File: config.mk
export PLATFORM = ihp-sg13g2
export DESIGN_NAME = fpga_clock_step_ctrl
export DESIGN_NICKNAME = d
export VERILOG_FILES = /design/src/rtl/fpga_clock_step_ctrl.sv
export SDC_FILE = /design/constraint.sdc
export NUM_CORES = 1
export LEC_CHECK = 0
export BUFFER_PORTS_ARGS = -buffer_cell sg13g2_buf_2
export CAP_MARGIN = 20
export CORE_MARGIN = 20
export CORE_UTILIZATION = 52
export DETAILED_ROUTE_END_ITERATION = 8
export PLACE_DENSITY = 0.78
export SYNTH_ARGS = -nofsm -noshare
export SYNTH_HDL_FRONTEND = slang
export SYNTH_SLANG_ARGS = --single-unit
File: constraint.sdc
create_clock -name soc_clk_i -period 1.35 [get_ports soc_clk_i]
set_input_delay 0.0675 -clock soc_clk_i [delete_from_list [all_inputs] [get_ports soc_clk_i]]
set_output_delay 0.0675 -clock soc_clk_i [all_outputs]
set_load 0.02 [all_outputs]
File: src/rtl/fpga_clock_step_ctrl.sv
// Run/halt/single-step sequencer producing the registered enable for fpga_clock_gate.
// Also counts gated cycles (cycles with data_next=1) for host readback.
module fpga_clock_step_ctrl #(
    parameter int CNT_W = 32,
    parameter int CYC_W = 64
) (
    input  logic             soc_clk_i,
    input  logic             rstn,
    input  logic             cmd_valid,
    output logic             cmd_ready,
    input  logic [1:0]       cmd_op,
    input  logic [CNT_W-1:0] cmd_arg,
    input  logic             abort_i,
    input  logic             buf_full_i,
    input  logic             trap_i,
    output logic             data_next,
    output logic [1:0]       state_o,
    output logic             step_done,
    output logic [CYC_W-1:0] gated_cycles_o
);

    typedef enum logic [1:0] {
        ST_HALT    = 2'd0,
        ST_RUN     = 2'd1,
        ST_STEP    = 2'd2,
        ST_TRAPPED = 2'd3
    } state_t;

    localparam logic [1:0] OP_HALT  = 2'd0;
    localparam logic [1:0] OP_RUN   = 2'd1;
    localparam logic [1:0] OP_STEP  = 2'd2;
    localparam logic [1:0] OP_CLEAR = 2'd3;

    state_t           state_reg, state_next;
    logic [CNT_W-1:0] remaining_reg, remaining_next;
    logic             data_next_reg, data_next_next;
    logic             step_done_reg, step_done_next;
    logic [CYC_W-1:0] gated_cycles_reg;
    logic             cmd_fire;
    logic             gate_ok;
    logic             clear_cnt;

    assign cmd_ready = (state_reg != ST_STEP);
    assign cmd_fire  = cmd_valid & cmd_ready;
    assign gate_ok   = ~buf_full_i & ~trap_i & ~abort_i;
    assign clear_cnt = cmd_fire & (cmd_op == OP_CLEAR);

    always_ff @(posedge soc_clk_i or negedge rstn) begin
        if (!rstn) begin
            state_reg     <= ST_HALT;
            remaining_reg <= '0;
            data_next_reg <= 1'b0;
            step_done_reg <= 1'b0;
        end else begin
            state_reg     <= state_next;
            remaining_reg <= remaining_next;
            data_next_reg <= data_next_next;
            step_done_reg <= step_done_next;
        end
    end

    // remaining counts enables not yet loaded; the edge loading the last one leaves STEP.
    always_comb begin
        state_next     = state_reg;
        remaining_next = remaining_reg;
        data_next_next = 1'b0;
        step_done_next = 1'b0;
        case (state_reg)
            ST_HALT: begin
                if (cmd_fire && cmd_op == OP_RUN) begin
                    state_next     = ST_RUN;
                    data_next_next = gate_ok;
                end else if (cmd_fire && cmd_op == OP_STEP) begin
                    if (cmd_arg == '0) begin
                        step_done_next = 1'b1;
                    end else if (gate_ok) begin
                        data_next_next = 1'b1;
                        remaining_next = cmd_arg - CNT_W'(1);
                        if (cmd_arg == CNT_W'(1)) begin
                            step_done_next = 1'b1;
                        end else begin
                            state_next = ST_STEP;
                        end
                    end else begin
                        state_next     = ST_STEP;
                        remaining_next = cmd_arg;
                    end
                end
            end
            ST_RUN: begin
                if (trap_i) begin
                    state_next = ST_TRAPPED;
                end else if (cmd_fire && cmd_op == OP_HALT) begin
                    state_next = ST_HALT;
                end else begin
                    data_next_next = gate_ok;
                end
            end
            ST_STEP: begin
                if (trap_i) begin
                    state_next     = ST_TRAPPED;
                    remaining_next = '0;
                end else if (abort_i) begin
                    state_next     = ST_HALT;
                    remaining_next = '0;
                end else if (!buf_full_i && remaining_reg != '0) begin
                    data_next_next = 1'b1;
                    remaining_next = remaining_reg - CNT_W'(1);
                    if (remaining_reg == CNT_W'(1)) begin
                        state_next     = ST_HALT;
                        step_done_next = 1'b1;
                    end
                end
            end
            ST_TRAPPED: begin
                if (clear_cnt) begin
                    state_next = ST_HALT;
                end
            end
            default: state_next = ST_HALT;
        endcase
    end

    // Clear takes precedence over counting an enabled cycle on the same edge.
    always_ff @(posedge soc_clk_i or negedge rstn) begin
        if (!rstn) begin
            gated_cycles_reg <= '0;
        end else if (clear_cnt) begin
            gated_cycles_reg <= '0;
        end else if (data_next_reg) begin
            gated_cycles_reg <= gated_cycles_reg + CYC_W'(1);
        end
    end

    assign data_next      = data_next_reg;
    assign state_o        = state_reg;
    assign step_done      = step_done_reg;
    assign gated_cycles_o = gated_cycles_reg;

endmodule

==> metrics.md <==
| Metric | Value |
|---|---|
| Starting Density | 54.1% |
| H-Tree Depth | 4 |
| CP startpoint kind | flop |
| Rows | 38 |
| Kind of critical path | reg2reg |
| Max FFs per register | 64 |
| Net switching power | 2840 uW |
| Worst-Margin Slew | 0.281 ns |
| Initial antenna violation count | 0 |
| Violated checks | max-fanout violations, negative setup slack |
| Mapped Area | 0.0115 mm2 |
| Die Width | 189 um |
| Clock Power Share | 25.5% |
| WL/cell | 26.6 um |
| Metal3 wire length | 11.7 mm |
| Post-route clock skew | 0.00386 ns |
| Worst setup EP type | flop |
| Area growth from synthesis to layout | 33.1% |
| # DRC | 0 |
| Gr usage total | 10.3% |
| Cell-internal power | 7900 uW |
| Status | complete, but fails checks |
| Hold path cells | 3 |
| Reg clk slew, reported paths | 0.03 ns |
| GPL Wtd Cong | 0.541 |
| Max Transition Viols Final | 0 |
| CTS tree | built |
| Min Tclk post-route | 1.45 ns |
| Final hold violations | 0 |
| Vias per std cell | 6.34 |
| Tap Count | 0 |
| DIE AREA | 0.0357 mm2 |
| Slew HR | 88.8% |
| Peak supply drop | 0.0275 V |
| Seq cells post-synth | 100 |
| Antenna Nets Post-Route | 0 |
| Pins over their fanout limit | 1 |
| Final setup margin | -0.0992 ns |
| WL Metal4 | 2.12 mm |
| Sequential area share after synthesis | 42.5% |
| Worst EP arrival | 1.62 ns |
| Ports | 109 |
| Combinational power share | 27.6% |
| Switch share | 26.5% |
| ANT cells | 0 |
| HP Class | in2reg |
| DR top layer | Metal5 |
| Slowest-stage cell, CP | and4_1 |
| Die height | 189 um |
| Cell Pwr Density | 701 mW/mm2 |
| CP Max Fanout | 8 |
| CTS Buf Count | 17 |
| Total grt overflow | 0 |
| Worst-skew pair later-pin latency | 0.30 ns |
| Cell variety after synth | 32 |
| Clock root cell | buf_8 |
| CTS Buffer Depth | 2 |
| Vias in the first global route | 6645 |
| Dpl ws | -0.137 ns |
| Cells after Synth | 748 |
| Pin count of the biggest net entering global routing | 17 |
| Max Freq | 690 MHz |
| Detailed placement HPWL | 21.5 mm |
| Worst hold margin | 0.0287 ns |
| Fin crit share | 107% |
| Total power | 10700 uW |
| Synth warnings | 1 |
| Pleak | 0.499 uW |
| Seq pwr share | 46.9% |
| Unrepaired setup endpoints after global routing | true |
| Share of cells above drive strength 1 | 23.7% |
| Vias | 6828 |
| Top FF cell, synth | dfrbpq_1 |
| Post-Route Utilization | 72.0% |
| CP cell instances | and4_1 > nand3_1 > nor4_2 > buf_4 > buf_8 > nand4_1 > xor2_1 > nor2_1 |
| First-pass GRT wire length | 43.6 mm |
| FF-to-FF path depth | 8 |
| Number of DRC markers in iteration 0 | 613 |
| Setup violations, final | 60 |
| Pre-antenna DRT Iters | 5 |
| Clock Sinks | 100 |
| Syn avg cell area | 15.4 um2 |
| Max incr delay on CP | 0.21 ns |
| Max Cap Viol | 0 |
| Final net count | 1104 |
| CP Data Required Time | 1.52 ns |
| Core footprint | 0.0213 mm2 |
| Post-synthesis net count | 788 |
| Total wire length | 28.7 mm |
| Metal2 Wirelength | 14.9 mm |
| Buffers added on ports | 108 |
-- placed cells by master (no fill, tap or decap), types with 24 or more instances in the layout --
cell type / count
nor2_1: 90
buf_2: 137
buf_1: 172
a21o_1: 33
nand4_1: 37
dfrbpq_1: 83
o21ai_1: 68
buf_8: 24
inv_1: 54
nand2_1: 39
nand3_1: 32
xor2_1: 70
-- synthesized netlist by cell type, drive strengths merged, types with 9 or more instances --
library cell,n,area [um2]
and3,10,127
a21oi,20,187
nor4,25,392
dfrbpq,100,4900
xnor2,15,218
buf,46,486
a22oi,20,217
nor3,24,247
or4,9,131
o21ai,68,617
nand4,37,403
a21o,34,432
xor2,70,1020
inv,43,240
nor2,93,675
nand3,32,290
and4,9,131
and2,18,163
nand2,46,334
-- kinds of logic after synthesis --
kind of cell,Yosys count,synth area share (%)
simple gates,329,27.4
compound gates,145,13.0
flops,100,42.5
buf+inv,89,6.30
xor+xnor,85,10.7
-- critical path, delay by kind of cell, from the launching register on --
family | cells | cell delay (ns)
simple gates | 5 | 0.74
buf+inv | 2 | 0.25
flops | 1 | 0.19
xor+xnor | 1 | 0.14
-- worst paths after layout --
kind                                     from            endpoint  slack, ns
max reg2reg                gated_cycles_o[23]  gated_cycles_o[55]       -0.1
min                                 cmd_op[0]           data_next       0.03
min in group asynchronous                rstn  gated_cycles_o[61]       0.37
max                        gated_cycles_o[23]  gated_cycles_o[55]       -0.1
min reg2reg                gated_cycles_o[54]  gated_cycles_o[54]       0.34
max in group asynchronous                rstn    remaining_reg[9]       0.49
-- stage by stage --
step | cell area (um2) | cells | setup TNS (ns)
2_1_floorplan | 11600 | 748 | -1.72
3_3_place_gp | 13800 | 1017 | -2.74
3_5_place_dp | 13800 | 1017 | -3.84
4_1_cts | 15000 | 1069 | -0.570
5_1_grt | 15300 | 1077 | -7.95
6_report | 15300 | 1077 | -2.39
-- power groups by stage --
stage | combinational, uW | sequential (uW) | clock, uW
finish | 2970 | 5040 | 2740
global route | 3220 | 5070 | 2890
CTS | 2700 | 5010 | 2760
detailed placement | 2590 | 5010 | 0
global placement | 2460 | 4990 | 0
floorplan | 1540 | 5090 | 0
-- metal layers --
layer   vias up  global-route usage (%)
Metal5        -                       0
Metal4        5                    1.03
Metal3      355                    15.2
Metal2     3115                    26.5
Metal1     3353                       -
-- layout make-up --
| type | instances | area [um2] |
|---|---|---|
| inverter | 43 | 240 |
| clock buffer | 20 | 771 |
| clock inverter | 12 | 65.3 |
| timing repair buffer | 343 | 3250 |
| multi-input combinational | 559 | 6080 |
| fill | 924 | 5970 |
| sequential | 100 | 4930 |
-- what timing repair did --
item                                   in CTS  in global routing
gates cloned                                0                  0
setup buffers                              20                  8
gates resized for setup                    29                 47
setup endpoints to repair                  64                 84
hold buffers                                0                  1
endpoints found under the hold margin       0                  1
pin swaps                                  43                 50
(Power assumes the default switching activity.)
